This design was run with a modified .lib file in place of the original IHP SG13G2 PDK's. Gate delays, capacitances and power were changed (see the excerpt below), so these are not the results of the original IHP SG13G2. The PDK's .lef, .gds and wire RC files are unchanged.

===== src/rtl/sonata_sw_debounce.sv =====
// Switch conditioner: per-bit inversion, 2-flop synchroniser, counter debouncer, edge pulses.
// Latency: a pin level sampled at edge k reaches sw_o after edge k+1+DebounceCycles.
// No backpressure: free-running every clk_sys_i cycle, inputs never stalled.
//
// Ports:
//   clk_sys_i   system clock
//   rst_sys_ni  asynchronous active-low reset
//   sw_i        raw asynchronous switch pins (Width bits)
//   clr_i       per-bit pending-clear strobes
//   sw_o        debounced level, 1 = switch on
//   rise_o      one-cycle pulse when a sw_o bit goes 0->1
//   fall_o      one-cycle pulse when a sw_o bit goes 1->0
//   pending_o   latched edge flags (SONATA_SW_DEBOUNCE_IRQ_EN only, else 0)
//   irq_o       OR of pending flags (SONATA_SW_DEBOUNCE_IRQ_EN only, else 0)
//
// Optional feature macro: SONATA_SW_DEBOUNCE_IRQ_EN (pending flags + interrupt).

module sonata_sw_debounce #(
   parameter int unsigned Width          = 13,
   parameter int unsigned DebounceCycles = 500000,
   parameter bit          InvertInput    = 1'b1
) (
   input  logic             clk_sys_i,
   input  logic             rst_sys_ni,
   input  logic [Width-1:0] sw_i,
   input  logic [Width-1:0] clr_i,
   output logic [Width-1:0] sw_o,
   output logic [Width-1:0] rise_o,
   output logic [Width-1:0] fall_o,
   output logic [Width-1:0] pending_o,
   output logic             irq_o
);

   localparam int unsigned CntWidth = $clog2(DebounceCycles + 1);
   localparam logic [CntWidth-1:0] CntMax = CntWidth'(DebounceCycles - 1);
   localparam logic [CntWidth-1:0] CntOne = CntWidth'(1);

   logic [Width-1:0]    in_b;
   logic [Width-1:0]    s1_q, s2_q;
   logic [Width-1:0]    sw_q, sw_d;
   logic [Width-1:0]    rise_q, rise_d;
   logic [Width-1:0]    fall_q, fall_d;
   logic [CntWidth-1:0] cnt_q [Width];
   logic [CntWidth-1:0] cnt_d [Width];

   // Switches pull to ground when on, so the default inverts to get 1 = on.
   assign in_b = InvertInput ? ~sw_i : sw_i;

   // Each bit counts consecutive cycles where the synchronised level disagrees
   // with the accepted level; any agreeing cycle restarts the count. The final
   // disagreeing cycle accepts the level instead of incrementing, so the
   // counter tops out at DebounceCycles-1 and never wraps.
   always_comb begin
      sw_d   = sw_q;
      rise_d = '0;
      fall_d = '0;
      for (int b = 0; b < int'(Width); b++) begin
         cnt_d[b] = '0;
         if (s2_q[b] != sw_q[b]) begin
            if (cnt_q[b] == CntMax) begin
               sw_d[b]   = s2_q[b];
               rise_d[b] = s2_q[b];
               fall_d[b] = ~s2_q[b];
            end else begin
               cnt_d[b] = cnt_q[b] + CntOne;
            end
         end
      end
   end

   always_ff @(posedge clk_sys_i or negedge rst_sys_ni) begin
      if (!rst_sys_ni) begin
         s1_q   <= '0;
         s2_q   <= '0;
         sw_q   <= '0;
         rise_q <= '0;
         fall_q <= '0;
         for (int b = 0; b < int'(Width); b++) begin
            cnt_q[b] <= '0;
         end
      end else begin
         // Plain flop-to-flop synchroniser: nothing between s1 and s2.
         s1_q   <= in_b;
         s2_q   <= s1_q;
         sw_q   <= sw_d;
         rise_q <= rise_d;
         fall_q <= fall_d;
         for (int b = 0; b < int'(Width); b++) begin
            cnt_q[b] <= cnt_d[b];
         end
      end
   end

   assign sw_o   = sw_q;
   assign rise_o = rise_q;
   assign fall_o = fall_q;

`ifdef SONATA_SW_DEBOUNCE_IRQ_EN
   logic [Width-1:0] pend_q, pend_d;
   logic             irq_q;

   // A new edge pulse wins over a clear strobe in the same cycle.
   assign pend_d = (pend_q & ~clr_i) | rise_q | fall_q;

   always_ff @(posedge clk_sys_i or negedge rst_sys_ni) begin
      if (!rst_sys_ni) begin
         pend_q <= '0;
         irq_q  <= 1'b0;
      end else begin
         pend_q <= pend_d;
         irq_q  <= |pend_d;
      end
   end

   assign pending_o = pend_q;
   assign irq_o     = irq_q;
`else
   logic unused_clr;
   assign unused_clr = ^clr_i;
   assign pending_o  = '0;
   assign irq_o      = 1'b0;
`endif

endmodule


===== config.mk =====
export PLATFORM = ihp-sg13g2
export DESIGN_NAME = sonata_sw_debounce
export DESIGN_NICKNAME = d
export VERILOG_FILES = /design/src/rtl/sonata_sw_debounce.sv
export SDC_FILE = /design/constraint.sdc
export NUM_CORES = 1
export LEC_CHECK = 0
export BUFFER_PORTS_ARGS = -buffer_cell sg13g2_buf_2
export CAP_MARGIN = 10
export CORE_AREA = 22 22 263 266
export CTS_CLUSTER_SIZE = 4
export DETAILED_ROUTE_END_ITERATION = 8
export DIE_AREA = 0 0 285 288
export LIB_FILES = /design/modified/sg13g2_stdcell_typ_1p20V_25C.lib
export REMOVE_ABC_BUFFERS = 1
export SYNTH_ARGS = -nofsm -noshare
export SYNTH_HDL_FRONTEND = slang
export SYNTH_SLANG_ARGS = --single-unit

===== constraint.sdc =====
create_clock -name clk_sys_i -period 2.4 [get_ports clk_sys_i]
set_clock_uncertainty 0.1 [all_clocks]
set_input_delay 0.36 -clock clk_sys_i [delete_from_list [all_inputs] [get_ports clk_sys_i]]
set_output_delay 0.36 -clock clk_sys_i [all_outputs]
set_load 0.03 [all_outputs]

===== ihp-sg13g2_excerpts/config.mk =====
# From ihp-sg13g2/config.mk (excerpt)
# The design's config.mk overrides what is set with ?=.
export DONT_USE_CELLS += \
sg13g2_lgcp_1 \
sg13g2_sighold \
sg13g2_slgcp_1 \
sg13g2_dfrbp_2
export IO_PLACER_V ?= Metal2
export IO_PLACER_H ?= Metal3
export MIN_ROUTING_LAYER    ?= Metal2
export MAX_ROUTING_LAYER    ?= Metal5

===== ihp-sg13g2_excerpts/tech.lef =====
# From ihp-sg13g2/lef/sg13g2_tech.lef (excerpt)
LAYER Metal1
  TYPE ROUTING ;
  DIRECTION HORIZONTAL ;
  PITCH 0.42 ;
  WIDTH 0.16 ;
END Metal1
LAYER Metal2
  TYPE ROUTING ;
  DIRECTION VERTICAL ;
  PITCH 0.48 ;
  WIDTH 0.20 ;
END Metal2
LAYER Metal3
  TYPE ROUTING ;
  DIRECTION HORIZONTAL ;
  PITCH 0.42 ;
  WIDTH 0.20 ;
END Metal3
LAYER Metal4
  TYPE ROUTING ;
  DIRECTION VERTICAL ;
  PITCH 0.48 ;
  WIDTH 0.20 ;
END Metal4
LAYER Metal5
  TYPE ROUTING ;
  DIRECTION HORIZONTAL ;
  PITCH 0.42 ;
  WIDTH 0.20 ;
END Metal5
# From ihp-sg13g2/lef/sg13g2_stdcell.lef (excerpt)
SITE CoreSite
  CLASS CORE ;
  SIZE 0.48 BY 3.78 ;
END CoreSite

===== ihp-sg13g2_excerpts/setRC.tcl =====
# From ihp-sg13g2/setRC.tcl (excerpt)
# Resistance in kohm and capacitance in pF, per um of wire. Final timing uses extracted values instead.
set_layer_rc -layer Metal2 -resistance 2.53519E-03 -capacitance 1.69121E-04
set_layer_rc -layer Metal3 -resistance 1.54329E-03 -capacitance 1.82832E-04
set_layer_rc -layer Metal4 -resistance 6.31424E-04 -capacitance 1.66454E-04
set_layer_rc -layer Metal5 -resistance 6.84051E-04 -capacitance 8.57431E-05
set_wire_rc -signal -resistance 2.07259E-03 -capacitance 1.73072E-04
set_wire_rc -clock -resistance 2.48603E-03 -capacitance 1.44812E-04

===== ihp-sg13g2_excerpts/modified/cells.lib =====
/* modified .lib (not the original values) */
/* An excerpt, not the whole library; the values are the modified ones that the flow read. Cells:
   for some kinds of gate, the type with the most total area after synthesis of the first run. It
   also covers part of the worst setup path after synthesis of the first run. Delay tables are given
   for some arcs of that path, cut to the rows and columns near its slews and loads. Further tables
   are examples, with their first few index points only. Everything else is left out. */
/* /design/modified/sg13g2_stdcell_typ_1p20V_25C.lib (modified) */
library (sg13g2_stdcell_typ_1p20V_25C) {
  delay_model : table_lookup;
  capacitive_load_unit (1,pf);
  leakage_power_unit : "1pW";
  time_unit : "1ns";
  voltage_unit : "1V";
  nom_voltage : 1.2;
  power_lut_template (POWER_7x7ds1) {
    variable_1 : input_transition_time;
    variable_2 : total_output_net_capacitance;
  }
  lu_table_template (TIMING_DELAY_7x7ds1) {
    variable_1 : input_net_transition;
    variable_2 : total_output_net_capacitance;
  }
  power_lut_template (passive_POWER_7x1ds1) {
    variable_1 : input_transition_time;
  }
  cell (sg13g2_a21oi_1) {
    area : 9.072;
    cell_leakage_power : 143.096;
    pin (Y) {
      direction : "output";
      function : "!((A1*A2)+B1)";
      max_capacitance : 0.3;
      timing () {
        related_pin : "A1";
        timing_sense : negative_unate;
        timing_type : combinational;
        cell_fall (TIMING_DELAY_7x7ds1) {
          index_1 ("0.0966, 0.174");
          index_2 ("0.001, 0.0234, 0.039");
          values ( \
            "0.090595, 0.232699, 0.317976", \
            "0.114664, 0.281472, 0.371493" \
          );
        }
      }
    }
    pin (A1) {
      direction : "input";
      capacitance : 0.00334545;
      rise_capacitance : 0.00331437;
      fall_capacitance : 0.00337653;
    }
    pin (A2) {
      direction : "input";
      capacitance : 0.00338493;
      rise_capacitance : 0.00343636;
      fall_capacitance : 0.00333351;
    }
    pin (B1) {
      direction : "input";
      capacitance : 0.0031949;
      rise_capacitance : 0.00327317;
      fall_capacitance : 0.00311665;
    }
  }
  cell (sg13g2_and4_1) {
    area : 14.5152;
    cell_leakage_power : 177.734;
    pin (X) {
      direction : "output";
      function : "(A*B*C*D)";
      max_capacitance : 0.3;
      timing () {
        related_pin : "A";
        timing_sense : positive_unate;
        timing_type : combinational;
        cell_rise (TIMING_DELAY_7x7ds1) {
          index_1 ("0.0186, 0.0966");
          index_2 ("0.001, 0.0234, 0.039");
          values ( \
            "0.157021, 0.271377, 0.334261", \
            "0.198527, 0.31383, 0.376602" \
          );
        }
      }
    }
    pin (A) {
      direction : "input";
      capacitance : 0.00260675;
      rise_capacitance : 0.00259204;
      fall_capacitance : 0.00262145;
    }
    pin (B) {
      direction : "input";
      capacitance : 0.00274537;
      rise_capacitance : 0.00278329;
      fall_capacitance : 0.00270744;
    }
    pin (C) {
      direction : "input";
      capacitance : 0.00274031;
      rise_capacitance : 0.00278847;
      fall_capacitance : 0.00269215;
    }
    pin (D) {
      direction : "input";
      capacitance : 0.00274907;
      rise_capacitance : 0.00280761;
      fall_capacitance : 0.00269051;
    }
  }
  cell (sg13g2_buf_1) {
    area : 7.2576;
    cell_leakage_power : 196.364;
    pin (X) {
      direction : "output";
      function : "A";
      max_capacitance : 0.3;
      timing () {
        related_pin : "A";
        timing_sense : positive_unate;
        timing_type : combinational;
        cell_rise (TIMING_DELAY_7x7ds1) {
          index_1 ("0.0186, 0.0966");
          index_2 ("0.001, 0.0234, 0.039");
          values ( \
            "0.057653, 0.133765, 0.184314", \
            "0.0962502, 0.173104, 0.223735" \
          );
        }
      }
    }
    pin (A) {
      direction : "input";
      capacitance : 0.00244446;
      rise_capacitance : 0.00247615;
      fall_capacitance : 0.00241277;
    }
  }
  cell (sg13g2_dfrbpq_1) {
    area : 48.9888;
    cell_leakage_power : 648.355;
    pin (Q) {
      direction : "output";
      function : "IQ";
      max_capacitance : 0.3;
      timing () {
        related_pin : "CLK";
        timing_sense : non_unate;
        timing_type : rising_edge;
        cell_rise (TIMING_DELAY_7x7ds1) {
          index_1 ("0.0186, 0.0966");
          index_2 ("0.001, 0.0234");
          values ( \
            "0.189138, 0.268083", \
            "0.234598, 0.314239" \
          );
        }
      }
    }
    pin (CLK) {
      direction : "input";
      capacitance : 0.0034621;
      rise_capacitance : 0.00371169;
      fall_capacitance : 0.00317091;
      internal_power () {
        rise_power (passive_POWER_7x1ds1) {
          index_1 ("0.0186, 0.0966");
          values ( \
            "0.0082851, 0.00799537" \
          );
        }
      }
    }
    pin (D) {
      direction : "input";
      capacitance : 0.00177452;
      rise_capacitance : 0.00176191;
      fall_capacitance : 0.00178715;
    }
    pin (RESET_B) {
      direction : "input";
      capacitance : 0.00635832;
      rise_capacitance : 0.00637074;
      fall_capacitance : 0.00634798;
    }
    ff (IQ,IQN) {
      clear : "RESET_B'";
      clocked_on : "CLK";
      next_state : "D";
    }
  }
  cell (sg13g2_inv_1) {
    area : 5.4432;
    cell_leakage_power : 107.735;
    pin (Y) {
      direction : "output";
      function : "!(A)";
      max_capacitance : 0.3;
      timing () {
        related_pin : "A";
        timing_sense : negative_unate;
        timing_type : combinational;
        cell_rise (TIMING_DELAY_7x7ds1) {
          index_1 ("0.0186, 0.0966");
          index_2 ("0.001, 0.0234, 0.039");
          values ( \
            "0.0250889, 0.103574, 0.156327", \
            "0.0485967, 0.155402, 0.210257" \
          );
        }
      }
    }
    pin (A) {
      direction : "input";
      capacitance : 0.00266673;
      rise_capacitance : 0.00271486;
      fall_capacitance : 0.00261861;
    }
  }
  cell (sg13g2_nand4_1) {
    area : 10.8864;
    cell_leakage_power : 104.392;
    pin (Y) {
      direction : "output";
      function : "!(A*B*C*D)";
      max_capacitance : 0.3;
      timing () {
        related_pin : "A";
        timing_sense : negative_unate;
        timing_type : combinational;
        cell_fall (TIMING_DELAY_7x7ds1) {
          index_1 ("0.0966, 0.174");
          index_2 ("0.001, 0.0234");
          values ( \
            "0.114932, 0.371911", \
            "0.14035, 0.417788" \
          );
        }
      }
    }
    pin (A) {
      direction : "input";
      capacitance : 0.00338782;
      rise_capacitance : 0.00342491;
      fall_capacitance : 0.0033507;
    }
    pin (B) {
      direction : "input";
      capacitance : 0.0035522;
      rise_capacitance : 0.00366624;
      fall_capacitance : 0.00343815;
    }
    pin (C) {
      direction : "input";
      capacitance : 0.0035743;
      rise_capacitance : 0.00370334;
      fall_capacitance : 0.00344527;
    }
    pin (D) {
      direction : "input";
      capacitance : 0.00353922;
      rise_capacitance : 0.0036831;
      fall_capacitance : 0.00339536;
    }
  }
  cell (sg13g2_nor2_1) {
    area : 7.2576;
    cell_leakage_power : 109.459;
    pin (Y) {
      direction : "output";
      function : "!(A+B)";
      max_capacitance : 0.3;
      internal_power () {
        related_pin : "B";
        rise_power (POWER_7x7ds1) {
          index_1 ("0.0186, 0.0966, 0.174");
          index_2 ("0.001, 0.0234, 0.039");
          values ( \
            "0.00173909, 0.00206437, 0.00206633", \
            "0.00167415, 0.00186717, 0.00189482", \
            "0.00179412, 0.00184995, 0.00186477" \
          );
        }
      }
    }
    pin (A) {
      direction : "input";
      capacitance : 0.00316231;
      rise_capacitance : 0.00313267;
      fall_capacitance : 0.00319195;
    }
    pin (B) {
      direction : "input";
      capacitance : 0.00303582;
      rise_capacitance : 0.00311248;
      fall_capacitance : 0.00295915;
    }
  }
  cell (sg13g2_nor4_2) {
    area : 21.7728;
    pin (Y) {
      direction : "output";
      function : "!(A+B+C+D)";
      max_capacitance : 0.6;
      timing () {
        related_pin : "B";
        timing_sense : negative_unate;
        timing_type : combinational;
        cell_rise (TIMING_DELAY_7x7ds1) {
          index_1 ("0.0966, 0.174, 0.3294");
          index_2 ("0.001, 0.0468");
          values ( \
            "0.122548, 0.379354", \
            "0.137904, 0.399102", \
            "0.159063, 0.436549" \
          );
        }
      }
    }
    pin (A) {
      direction : "input";
      capacitance : 0.00598924;
      rise_capacitance : 0.00592004;
      fall_capacitance : 0.00605842;
    }
    pin (B) {
      direction : "input";
      capacitance : 0.00594585;
      rise_capacitance : 0.0059278;
      fall_capacitance : 0.00596388;
    }
    pin (C) {
      direction : "input";
      capacitance : 0.00589894;
      rise_capacitance : 0.00592816;
      fall_capacitance : 0.00586973;
    }
    pin (D) {
      direction : "input";
      capacitance : 0.00575533;
      rise_capacitance : 0.00594743;
      fall_capacitance : 0.00556323;
    }
  }
  cell (sg13g2_o21ai_1) {
    area : 9.072;
    cell_leakage_power : 187.427;
    pin (Y) {
      direction : "output";
      function : "!((A1+A2)*B1)";
      max_capacitance : 0.3;
      timing () {
        related_pin : "A2";
        timing_sense : negative_unate;
        timing_type : combinational;
        cell_rise (TIMING_DELAY_7x7ds1) {
          index_1 ("0.0966, 0.174, 0.3294");
          index_2 ("0.001, 0.0234");
          values ( \
            "0.125693, 0.360349", \
            "0.155215, 0.410117", \
            "0.197806, 0.502634" \
          );
        }
      }
    }
    pin (A1) {
      direction : "input";
      capacitance : 0.00384357;
      rise_capacitance : 0.00394917;
      fall_capacitance : 0.00373797;
    }
    pin (A2) {
      direction : "input";
      capacitance : 0.00380828;
      rise_capacitance : 0.0040214;
      fall_capacitance : 0.00359517;
    }
    pin (B1) {
      direction : "input";
      capacitance : 0.00365898;
      rise_capacitance : 0.00376157;
      fall_capacitance : 0.00355639;
    }
  }
  cell (sg13g2_or3_1) {
    area : 12.7008;
    cell_leakage_power : 198.734;
    pin (X) {
      direction : "output";
      function : "(A+B+C)";
      max_capacitance : 0.3;
      timing () {
        related_pin : "A";
        timing_sense : positive_unate;
        timing_type : combinational;
        cell_rise (TIMING_DELAY_7x7ds1) {
          index_1 ("0.0186, 0.0966, 0.174");
          index_2 ("0.001, 0.0234");
          values ( \
            "0.0555185, 0.113689", \
            "0.0906801, 0.14919", \
            "0.114586, 0.174035" \
          );
        }
      }
    }
    pin (A) {
      direction : "input";
      capacitance : 0.00313902;
      rise_capacitance : 0.00315182;
      fall_capacitance : 0.00312623;
    }
    pin (B) {
      direction : "input";
      capacitance : 0.00305843;
      rise_capacitance : 0.0031029;
      fall_capacitance : 0.00301396;
    }
    pin (C) {
      direction : "input";
      capacitance : 0.00290773;
      rise_capacitance : 0.00302426;
      fall_capacitance : 0.0027912;
    }
  }
  cell (sg13g2_tielo) {
    area : 7.2576;
    cell_leakage_power : 91.9783;
    pin (L_LO) {
      direction : "output";
      function : "0";
    }
  }
  cell (sg13g2_xnor2_1) {
    area : 14.5152;
    cell_leakage_power : 163.604;
    pin (Y) {
      direction : "output";
      function : "!(A^B)";
      max_capacitance : 0.3;
      timing () {
        related_pin : "A";
        timing_sense : non_unate;
        timing_type : combinational;
        cell_rise (TIMING_DELAY_7x7ds1) {
          index_1 ("0.0186, 0.0966, 0.174");
          index_2 ("0.001, 0.0234, 0.039");
          values ( \
            "0.0772425, 0.264709, 0.392413", \
            "0.116352, 0.310388, 0.438608", \
            "0.140647, 0.349841, 0.479169" \
          );
        }
      }
      internal_power () {
        related_pin : "B";
        rise_power (POWER_7x7ds1) {
          index_1 ("0.0186, 0.0966");
          index_2 ("0.001, 0.0234, 0.039");
          values ( \
            "0.0070001, 0.00697101, 0.00681219", \
            "0.00670337, 0.00684211, 0.00680839" \
          );
        }
      }
    }
    pin (A) {
      direction : "input";
      capacitance : 0.00590288;
      rise_capacitance : 0.00593773;
      fall_capacitance : 0.00586803;
    }
    pin (B) {
      direction : "input";
      capacitance : 0.00534273;
      rise_capacitance : 0.00536509;
      fall_capacitance : 0.00532036;
    }
  }
}

Results with the modified .lib:
Cells and area after synthesis of the first run, for the excerpt's cell types.
Instances and area: dfrbpq_1 (count 312, total area 15284.5 um^2); nor2_1 (count 266, total area 1930.5 um^2); xnor2_1 (count 122, total area 1770.9 um^2); nand4_1 (count 69, total area 751.2 um^2); buf_1 (count 76, total area 551.6 um^2); inv_1 (count 88, total area 479.0 um^2); and4_1 (count 17, total area 246.8 um^2); o21ai_1 (count 17, total area 154.2 um^2); nor4_2 (count 6, total area 130.6 um^2); a21oi_1 (count 5, total area 45.4 um^2); or3_1 (count 3, total area 38.1 um^2); tielo (count 1, total area 7.3 um^2); types not in the excerpt (15) (count 424, total area 4494.3 um^2); all cells (count 1406, total area 25884.2 um^2).

Worst setup path after synthesis of the first run, arc by arc. Ideal clock, no wire load.

Path type: reg2reg. Clock arrival at the launching flip-flop: 0.0000 ns.

Arc by arc: dfrbpq_1 (arc CLK to Q, edges rise to rise, slew at the input 0.0000 ns, load 0.0194 pF, cell delay 0.2430 ns, output arrival 0.2430 ns); nand4_1 (arc A to Y, edges rise to fall, slew at the input 0.1062 ns, load 0.0174 pF, cell delay 0.3085 ns, output arrival 0.5514 ns); nor4_2 (arc B to Y, edges fall to rise, slew at the input 0.3128 ns, load 0.0310 pF, cell delay 0.3376 ns, output arrival 0.8891 ns); nand3_1 (arc C to Y, edges rise to fall, slew at the input 0.3065 ns, load 0.0117 pF, cell delay 0.2765 ns, output arrival 1.1656 ns); o21ai_1 (arc A2 to Y, edges fall to rise, slew at the input 0.1969 ns, load 0.0033 pF, cell delay 0.1886 ns, output arrival 1.3542 ns); a21oi_1 (arc A1 to Y, edges rise to fall, slew at the input 0.1388 ns, load 0.0018 pF, cell delay 0.1092 ns, output arrival 1.4634 ns).

Arrival: 1.4634 ns. Required time: 2.1359 ns. Slack: 0.6725 ns.

Results with the modified .lib:
==> run_results.csv, run 1 <==
group,metric,value,unit
outcome,status,"finished, violations left",
outcome,violations,"max-fanout violations",
timing,rsz0062_at_grt,"false",
power_and_ir_drop,seq_power_share,0.484,
clocking,cts_sinks,312,
critical_path,crit_path_max_incr_delay,0.42,ns
detailed_routing,vias,9477,
timing,min_period_over_period,0.876,
critical_path,r2r_slack,0.30,ns
timing,max_freq,0.476,GHz
timing,hold_violations,0,
cells_and_area,finalNetCount,1627,
power_and_ir_drop,peakVddDrop,8.16,mV
detailed_routing,drt-total-wl,36.0,mm
critical_path,end_kind,"flop",
critical_path,slowest_stage,"nand4_1",
clocking,path_clk_slew,0.02,ns
synthesis,synthDistinctLibCells,27,
synthesis,ys_top_cells_by_count,"dfrbpq_1, nor2_1, xnor2_1, xor2_1, nand2_1",
clocking,tritoncts,"done",
power_and_ir_drop,p_comb_frac,0.020,
place,gp_congestion,0.494,
floorplanning,initial_core_util,0.445,
detailed_routing,drcViolationCount,0,
detailed_routing,vias_per_cell,5.93,
clocking,numCtsBuffers,95,
job,drv_cap,0,
global_routing,grt_usage,0.0588,
timing,setup_tns,0,ns
global_routing,grt-ovfl-total,0,
synthesis,syn_area,25900,um2
critical_path,critical_path.max_fanout,7,
synthesis,ys.flop_type,"dfrbpq_1",
clocking,h-tree-depth,4,
synthesis,yosysTopAreaCell,"dfrbpq_1",
clocking,cts_setup_buffers,0,
critical_path,critical_path_class,"reg2reg",
place,portBuffers,53,
power_and_ir_drop,switching_share,0.222,
cells_and_area,antenna_cells,0,
detailed_routing,ant_nets,0,
critical_path,worstPathArrival,2.33,ns
timing,min_period,2.10,ns
cells_and_area,final_core_util,0.537,
floorplanning,fp.dieH,288,um
floorplanning,tapCellCount,0,
power_and_ir_drop,p_int,8.64,mW
timing,fanout_violations,1,
timing,tightest_slew,0.547,ns
synthesis,avgSynthCellArea,18.4,um2
detailed_routing,avgRoutedWirePerCell,22.5,um
floorplanning,die_w,285,um
global_routing,antenna_found_initial,0,
cells_and_area,drive_gt1_frac,0.106,
global_routing,grt_first_pass_wirelength,60.8,mm
place,dp_hpwl,24.8,mm
floorplanning,die_area,82100,um2
clocking,clock_latency,0.49,ns
floorplanning,core.rowCount,64,
detailed_routing,dr_wl_metal3,15.9,mm
synthesis,ys_seq_area_frac,0.590,
detailed_routing,drt-pass1-iter-count,5,
detailed_routing,metal2Wirelength,19.9,mm
power_and_ir_drop,p_sw,2.47,mW
timing,setup_viol,0,
power_and_ir_drop,leakage,2980,nW
power_and_ir_drop,p_per_area,356,nW/um2
timing,drv_slew,0,
floorplanning,core_area,58200,um2
cells_and_area,syn_to_final_growth,20.7,%
power_and_ir_drop,clkPwrFrac,0.496,
clocking,cts_root_buf,"buf_8",
synthesis,synth_most_common_cell,"dfrbpq_1",
global_routing,grt_start_max_net_pins,17,
synthesis,synth_seq_cells,312,
synthesis,synth_cells,1406,
clocking,clockBufferDepth,3,
synthesis,synth_top_area_share,0.590,
detailed_routing,wl_metal4,207,um
detailed_routing,drt-initial-drc-count,433,
critical_path,cp_cell_sequence,"nand4_1 -> nor2_1 -> nand4_1 -> nand2b_1 -> nor2_1",
synthesis,synth_area_leaders,"dfrbpq_1, nor2_1, xnor2_1",
floorplanning,pin_count,81,
critical_path,required,2.63,ns
worst_hold_path,hp-class,"reg2reg",
global_routing,grt_pass1_vias,10031,
timing,max_slew_margin,0.782,
critical_path,startpoint_type,"flop",
synthesis,yosys_warnings,1,
area by class of cell:
cell class / count / area, um2
tie: 14 / 102
clock buffer: 97 / 4380
sequential: 312 / 15300
fill: 3011 / 26900
inverter: 88 / 479
timing repair buffer: 161 / 1450
multi-input combinational: 927 / 9540
power by group through the flow:
stage | sequential, mW | clock (mW) | combinational [mW]
after floorplan | 5.41 | 0 | 0.0857
after global placement | 5.42 | 0 | 0.210
after detailed placement | 5.42 | 0 | 0.214
after CTS | 5.38 | 5.62 | 0.224
after global routing | 5.39 | 5.86 | 0.249
final | 5.38 | 5.52 | 0.219
final timing paths:
path	cells past startpoint	end	start
max	5	cnt_q[168]	cnt_q[152]
min	0	s2_q[9]	s1_q[9]
max reg2reg	5	cnt_q[168]	cnt_q[152]
min reg2reg	0	s2_q[9]	s1_q[9]
max in group asynchronous	3	cnt_q[92]	rst_sys_ni
min in group asynchronous	2	cnt_q[197]	rst_sys_ni
registers in the layout, indices dropped and copies added (netlist names):
| register | flops |
|---|---|
| fall_o | 13 |
| rise_o | 13 |
| s2_q | 13 |
| cnt_q | 247 |
| s1_q | 13 |
| sw_o | 13 |
layout by cell type, fill, tap and decap left out, types with 2 or more instances in the layout:
cell type      instances
tielo                 14
and2_1                18
and4_1                17
buf_16                96
nor3_1                45
dfrbpq_1             312
dlygate4sd3_1         13
nand2_1               91
or2_1                  2
o21ai_1               17
buf_1                 84
xnor2_1              122
inv_1                 88
xor2_1               120
nand3b_1               3
buf_2                 61
buf_8                  4
nor2b_1                7
or3_2                  2
and3_1                14
a21oi_1                5
nand4_1               69
nand2b_1              15
nor4_1                41
or3_1                  3
nor4_2                 6
nor2_1               266
nand3_1               62
stage by stage:
| step | setup WS [ns] | power (mW) | cells | cell area [um2] | hold slack, ns |
|---|---|---|---|---|---|
| finish | 0.297 | 11.1 | 1599 | 31200 | 0.136 |
| global route | 0.0532 | 11.5 | 1599 | 31200 | 0.147 |
| CTS | 0.314 | 11.2 | 1599 | 31200 | 0.139 |
| detailed placement | 0.326 | 5.64 | 1489 | 26600 | 0.130 |
| global placement | 0.377 | 5.63 | 1489 | 26600 | 0.127 |
| floorplan | 0.408 | 5.50 | 1341 | 25400 | 0.125 |
per-layer routing:
metal | share of wire | GRT usage | vias to the layer above
Metal5 | 0 | 0 | -
Metal3 | 0.44 | 0.0959 | 57
Metal1 | - | - | 5220
Metal2 | 0.55 | 0.144 | 4200
Metal4 | 0.0058 | 0.000260 | 0
what timing repair did:
action,in CTS,in global routing
gates resized for setup,0,0
endpoints found under the hold margin,13,0
hold buffers,13,0
cell families after synthesis:
group / synth area share
AND/OR/NAND/NOR: 0.225
flip-flops: 0.590
other: 0.000280
XOR/XNOR: 0.136
AO/OA/AOI/OAI: 0.00771
buffers and inverters: 0.0405
critical path: cells and delay by family, from the launching register on:
family	cells	cell delay (ns)
flops	1	0.27
simple gates	5	1.58
No activity file was read; power rests on OpenSTA's default activity.
==> inputs of run 2 (changes only) <==
--- a/config.mk
+++ b/config.mk
@@ -7,11 +7,12 @@
 export LEC_CHECK = 0
 export BUFFER_PORTS_ARGS = -buffer_cell sg13g2_buf_2
 export CAP_MARGIN = 10
-export CORE_AREA = 22 22 263 266
+export CORE_AREA = 22 22 231 234
 export CTS_CLUSTER_SIZE = 4
 export DETAILED_ROUTE_END_ITERATION = 8
-export DIE_AREA = 0 0 285 288
+export DIE_AREA = 0 0 253 256
 export LIB_FILES = /design/modified/sg13g2_stdcell_typ_1p20V_25C.lib
+export PLACE_DENSITY = 0.82
 export REMOVE_ABC_BUFFERS = 1
 export SYNTH_ARGS = -nofsm -noshare
 export SYNTH_HDL_FRONTEND = slang
==> constraint.sdc (replaced) <==
create_clock -name clk_sys_i -period 2.4 [get_ports clk_sys_i]
set_clock_uncertainty 0.1 [all_clocks]
set_input_delay 0.36 -clock clk_sys_i [delete_from_list [all_inputs] [get_ports clk_sys_i]]
set_output_delay 0.36 -clock clk_sys_i [all_outputs]
set_load 0.02 [all_outputs]
Results with the modified .lib:
==> run 2 against run 1 <==
  * The flow still finishes with violations (max-fanout violations)
  * Wire length rose by 5.5%
  * Via count grew 3.4%
  * Critical endpoint is now cnt_q[150]
  * Highest routed layer is now Metal5
  * Largest power group unchanged
  * Final cell count decreased by 0.13%
==> run_results.csv, run 2 (synthesis results as in run 1) <==
group,metric,value,unit
outcome,status,"finished, violations left",
outcome,violations,"max-fanout violations",
power_and_ir_drop,switching_share,0.221,
cells_and_area,registers.top_by_ff_count,"cnt_q",
detailed_routing,drt-initial-drc-count,625,
global_routing,grt_first_pass_wirelength,63.4,mm
detailed_routing,avgRoutedWirePerCell,23.8,um
global_routing,antenna_found_initial,0,
place,dp_slack,0.336,ns
critical_path,worstPathArrival,2.31,ns
detailed_routing,drt-pass1-iter-count,5,
timing,rsz0062_at_grt,"false",
clocking,numCtsBuffers,95,
timing,fanout_violations,1,
power_and_ir_drop,finalPower,11.1,mW
critical_path,critPathTopFamily,"simple AND/OR/NAND/NOR gates",
critical_path,cp_num_cells,5,
floorplanning,initial_core_util,0.596,
power_and_ir_drop,p_comb_frac,0.020,
critical_path,critical_path.max_fanout,8,
detailed_routing,drt-total-wl,38.0,mm
power_and_ir_drop,leakage,1560,nW
power_and_ir_drop,seq_power_share,0.485,
detailed_routing,drcViolationCount,0,
floorplanning,pin_count,81,
cells_and_area,drive_gt1_frac,0.108,
floorplanning,core_area,43400,um2
detailed_routing,vias_per_cell,6.13,
detailed_routing,vias,9796,
critical_path,required,2.61,ns
critical_path,cp_cell_sequence,"nand4_1 -> nor4_2 -> nand3_1 -> o21ai_1 -> a21oi_1",
critical_path,startpoint_type,"flop",
worst_hold_path,hp-class,"reg2reg",
place,gp_congestion,0.516,
timing,drv_slew,0,
power_and_ir_drop,p_int,8.64,mW
timing,layout_setup_ws,0.304,ns
timing,hold_violations,0,
power_and_ir_drop,p_sw,2.45,mW
floorplanning,die_area,64800,um2
critical_path,critical_path_class,"reg2reg",
timing,setup_viol,0,
cells_and_area,largest_register_ffs,247,
global_routing,grt_usage,0.0787,
timing,fin_hold_ws,0.134,ns
clocking,path_clk_slew,0.02,ns
cells_and_area,final_cell_mix,"dfrbpq_1, nor2_1, xnor2_1",
cells_and_area,layout_commonest_cell,"dfrbpq_1",
critical_path,end_kind,"flop",
timing,max_freq,0.477,GHz
place,portBuffers,53,
global_routing,grt_pass1_vias,10067,
cells_and_area,syn_to_final_growth,20.7,%
clocking,cts_sinks,312,
timing,min_period_over_period,0.874,
timing,setup_tns,0,ns
critical_path,r2r_cells,5,
cells_and_area,finalNetCount,1625,
power_and_ir_drop,peakVddDrop,6.87,mV
critical_path,crit_path_max_incr_delay,0.43,ns
clocking,clockBufferDepth,3,
timing,min_period,2.10,ns
global_routing,grt-ovfl-total,0,
cells_and_area,antenna_cells,0,
power_and_ir_drop,p_per_area,355,nW/um2
power_and_ir_drop,clkPwrFrac,0.495,
clocking,h-tree-depth,4,
floorplanning,die_w,253,um
place,dp_hpwl,24.7,mm
clocking,tritoncts,"done",
global_routing,grt_start_max_net_pins,17,
detailed_routing,ant_nets,0,
job,drv_cap,0,
clocking,clock_latency,0.48,ns
cells_and_area,final_core_util,0.719,
clocking,cts_root_buf,"buf_8",
floorplanning,core.rowCount,55,
timing,max_slew_margin,0.769,
timing,tightest_slew,0.580,ns
floorplanning,tapCellCount,0,
floorplanning,fp.dieH,256,um
worst_hold_path,hold_depth,0,
clocking,cts_setup_buffers,0,
critical_path,slowest_stage,"nor4_2",
critical_path,crit_buf_inv,0,
-- run 2: worst reg2reg max path, delay by kind of cell (launching register included) --
family           cells  stage delay [ns]
AO/OA/AOI/OAI        2             0.37
flip-flops           1             0.29
AND/OR/NAND/NOR      3             1.17
-- run 2: timing repair --
| item | CTS | global route |
|---|---|---|
| endpoints found under the hold margin | 13 | 0 |
| hold buffers | 13 | 0 |
| gates resized for setup | 0 | 0 |
-- run 2: layout make-up --
| type | instances | area (um2) |
|---|---|---|
| tie cells | 14 | 102 |
| flip-flops and latches | 312 | 15300 |
| fillers | 1700 | 12200 |
| repair buffers | 159 | 1440 |
| clock buffers | 97 | 4380 |
| inverters | 88 | 479 |
| multi-input cells | 927 | 9540 |
-- run 2: metal layers --
metal,vias to the layer above,wire length (um),GRT usage
Metal5,-,22,0
Metal4,2,721,0
Metal3,178,15100,0.110
Metal2,4409,22100,0.218
Metal1,5207,-,-
-- run 2: worst paths after layout --
check / from / end / slack, ns
min reg2reg: s1_q[7] / s2_q[7] / 0.13
min in group asynchronous: rst_sys_ni / s1_q[11] / 0.40
max reg2reg: cnt_q[133] / cnt_q[150] / 0.30
max: cnt_q[133] / cnt_q[150] / 0.30
max in group asynchronous: rst_sys_ni / cnt_q[55] / 1.24
min: s1_q[7] / s2_q[7] / 0.13
-- run 2: stage by stage --
step,instance area [um2],std cells
floorplan,25400,1341
global placement,26600,1487
detailed placement,26600,1487
CTS,31200,1597
global route,31200,1597
finish,31200,1597
-- run 2: power by group through the flow --
stage / Clock [mW] / Combinational, mW / Sequential (mW)
3_5_place_dp: 0 / 0.207 / 5.42
4_1_cts: 5.56 / 0.221 / 5.38
3_3_place_gp: 0 / 0.202 / 5.42
5_1_grt: 5.78 / 0.246 / 5.39
6_report: 5.49 / 0.219 / 5.38
2_1_floorplan: 0 / 0.0814 / 5.41
==> inputs of run 3 (changes only) <==
--- a/config.mk
+++ b/config.mk
@@ -13,7 +13,6 @@
 export DIE_AREA = 0 0 253 256
 export LIB_FILES = /design/modified/sg13g2_stdcell_typ_1p20V_25C.lib
 export PLACE_DENSITY = 0.82
-export REMOVE_ABC_BUFFERS = 1
 export SYNTH_ARGS = -nofsm -noshare
 export SYNTH_HDL_FRONTEND = slang
 export SYNTH_SLANG_ARGS = --single-unit
==> constraint.sdc (replaced) <==
create_clock -name clk_sys_i -period 2 [get_ports clk_sys_i]
set_clock_uncertainty 0.1 [all_clocks]
set_input_delay 0.3 -clock clk_sys_i [delete_from_list [all_inputs] [get_ports clk_sys_i]]
set_output_delay 0.3 -clock clk_sys_i [all_outputs]
set_load 0.02 [all_outputs]
Results with the modified .lib:
==> run 3 against run 2 <==
  * The run still ends with max-fanout violations unresolved
  * Clock power increased by 20%
  * Final cell count increased by 1.3%
  * Hold slack about the same
  * Combinational power increased by 20%
  * Wire length decreased by 2.8%
  * Count of clock-buffer cells in the layout unchanged
  * Utilization increased by 0.43 points
  * Global-route usage decreased by 0.30 points
  * Die area unchanged
  * Critical endpoint is now cnt_q[18]
  * Largest cell class unchanged
  * Highest routed layer unchanged
==> run_results.csv, run 3 (synthesis results as in run 1) <==
group,metric,value,unit
critical_path,required,2.21,ns
cells_and_area,antenna_cells,0,
critical_path,critPathTopFamily,"simple AND/OR/NAND/NOR gates",
floorplanning,tapCellCount,0,
timing,drv_slew,0,
critical_path,crit_path_max_incr_delay,0.31,ns
global_routing,grt_pass1_vias,10123,
detailed_routing,vias_per_cell,6.07,
global_routing,antenna_found_initial,0,
cells_and_area,syn_to_final_growth,21.4,%
clocking,numCtsBuffers,95,
timing,setup_viol,0,
floorplanning,pin_count,81,
cells_and_area,largest_register_ffs,247,
floorplanning,core.rowCount,55,
critical_path,crit_buf_inv,1,
power_and_ir_drop,clkPwrFrac,0.495,
floorplanning,fp.dieH,256,um
power_and_ir_drop,p_comb_frac,0.020,
power_and_ir_drop,p_int,10.4,mW
timing,layout_setup_ws,0.130,ns
critical_path,critical_path_class,"reg2reg",
timing,setup_tns,0,ns
cells_and_area,finalNetCount,1646,
global_routing,grt_start_max_net_pins,17,
place,dp_hpwl,25.1,mm
power_and_ir_drop,p_sw,2.93,mW
clocking,clock_latency,0.49,ns
place,portBuffers,53,
cells_and_area,drive_gt1_frac,0.114,
detailed_routing,ant_nets,0,
floorplanning,die_w,253,um
timing,fanout_violations,1,
detailed_routing,drt-total-wl,36.9,mm
place,dp_slack,0.148,ns
power_and_ir_drop,leakage,1540,nW
cells_and_area,final_cell_mix,"dfrbpq_1, nor2_1, xnor2_1",
timing,min_period_over_period,0.935,
timing,min_period,1.87,ns
outcome,violations,"max-fanout violations",
outcome,status,"finished, violations left",
job,drv_cap,0,
critical_path,r2r_slack,0.13,ns
global_routing,grt-ovfl-total,0,
detailed_routing,drt-initial-drc-count,475,
power_and_ir_drop,finalPower,13.3,mW
worst_hold_path,hp-class,"in2async",
critical_path,worstPathArrival,2.08,ns
clocking,h-tree-depth,4,
floorplanning,initial_core_util,0.596,
cells_and_area,final_core_util,0.724,
timing,tightest_slew,0.503,ns
global_routing,grt_usage,0.0757,
detailed_routing,drt-pass1-iter-count,5,
detailed_routing,avgRoutedWirePerCell,22.8,um
critical_path,slowest_stage,"nand2_1",
cells_and_area,layout_commonest_cell,"dfrbpq_1",
power_and_ir_drop,peakVddDrop,5.08,mV
clocking,path_clk_slew,0.02,ns
critical_path,critical_path.max_fanout,8,
critical_path,cp_cell_sequence,"nand4_1 -> buf_2 -> nor3_2 -> nand2_1 -> o21ai_1 -> a21oi_1",
floorplanning,die_area,64800,um2
cells_and_area,registers.top_by_ff_count,"cnt_q",
place,gp_congestion,0.506,
cells_and_area,design_area,31400,um2
floorplanning,core_area,43400,um2
timing,max_slew_margin,0.799,
clocking,cts_sinks,312,
detailed_routing,drcViolationCount,0,
critical_path,startpoint_type,"flop",
timing,max_freq,0.535,GHz
critical_path,end_kind,"flop",
timing,hold_violations,0,
power_and_ir_drop,seq_power_share,0.485,
clocking,tritoncts,"done",
clocking,clockBufferDepth,3,
clocking,cts_root_buf,"buf_8",
global_routing,grt_first_pass_wirelength,61.5,mm
place,placed_cell_area,26800,um2
power_and_ir_drop,p_per_area,424,nW/um2
detailed_routing,vias,9819,
power_and_ir_drop,switching_share,0.220,
==> run 3: cell count changes in the layout (fill, tap and decap cells not counted) <==
cell	change
buf_16	-1
buf_1	+12
buf_4	+2
nand2b_2	+3
buf_2	+6
nand2b_1	-3
buf_8	+2
==> run 3: final cells by class <==
type                    count  area, um2
flip-flops and latches    312      15300
fillers                  1729      12000
multi-input cells         927       9560
clock buffers              97       4380
repair buffers            180       1610
inverters                  88        479
tie cells                  14        102
==> run 3: metrics by stage <==
| stage | instances | hold WS, ns |
|---|---|---|
| 3_3_place_gp | 1506 | 0.125 |
| 3_5_place_dp | 1506 | 0.128 |
| 2_1_floorplan | 1419 | 0.125 |
| 4_1_cts | 1616 | 0.101 |
| 6_report | 1618 | 0.134 |
| 5_1_grt | 1618 | 0.0959 |
==> run 3: power groups by stage <==
stage	registers (mW)	logic, mW	clock network [mW]
floorplan	6.49	0.108	0
global route	6.46	0.294	6.93
global placement	6.50	0.242	0
CTS	6.46	0.264	6.66
finish	6.46	0.262	6.59
detailed placement	6.51	0.250	0
==> run 3: worst paths after layout <==
check	startpoint	end	cells past startpoint
worst min-delay path	rst_sys_ni	cnt_q[160]	2
worst min register to register	s1_q[8]	s2_q[8]	0
min in group clk_sys_i	s1_q[8]	s2_q[8]	0
worst max-delay path	cnt_q[0]	cnt_q[18]	6
worst max register to register	cnt_q[0]	cnt_q[18]	6
max in group asynchronous	rst_sys_ni	fall_o[5]	4
==> run 3: routing by layer <==
layer / wire, um / GRT usage
Metal2: 22000 / 0.211
Metal3: 14200 / 0.104
Metal5: 17 / 0
Metal4: 660 / 0.000611
==> run 3: repair_timing <==
action	CTS	global route
resized for setup	0	3
setup buffers	0	2
hold endpoints to repair	13	0
hold buffers	13	0
endpoints found under the setup margin	0	17
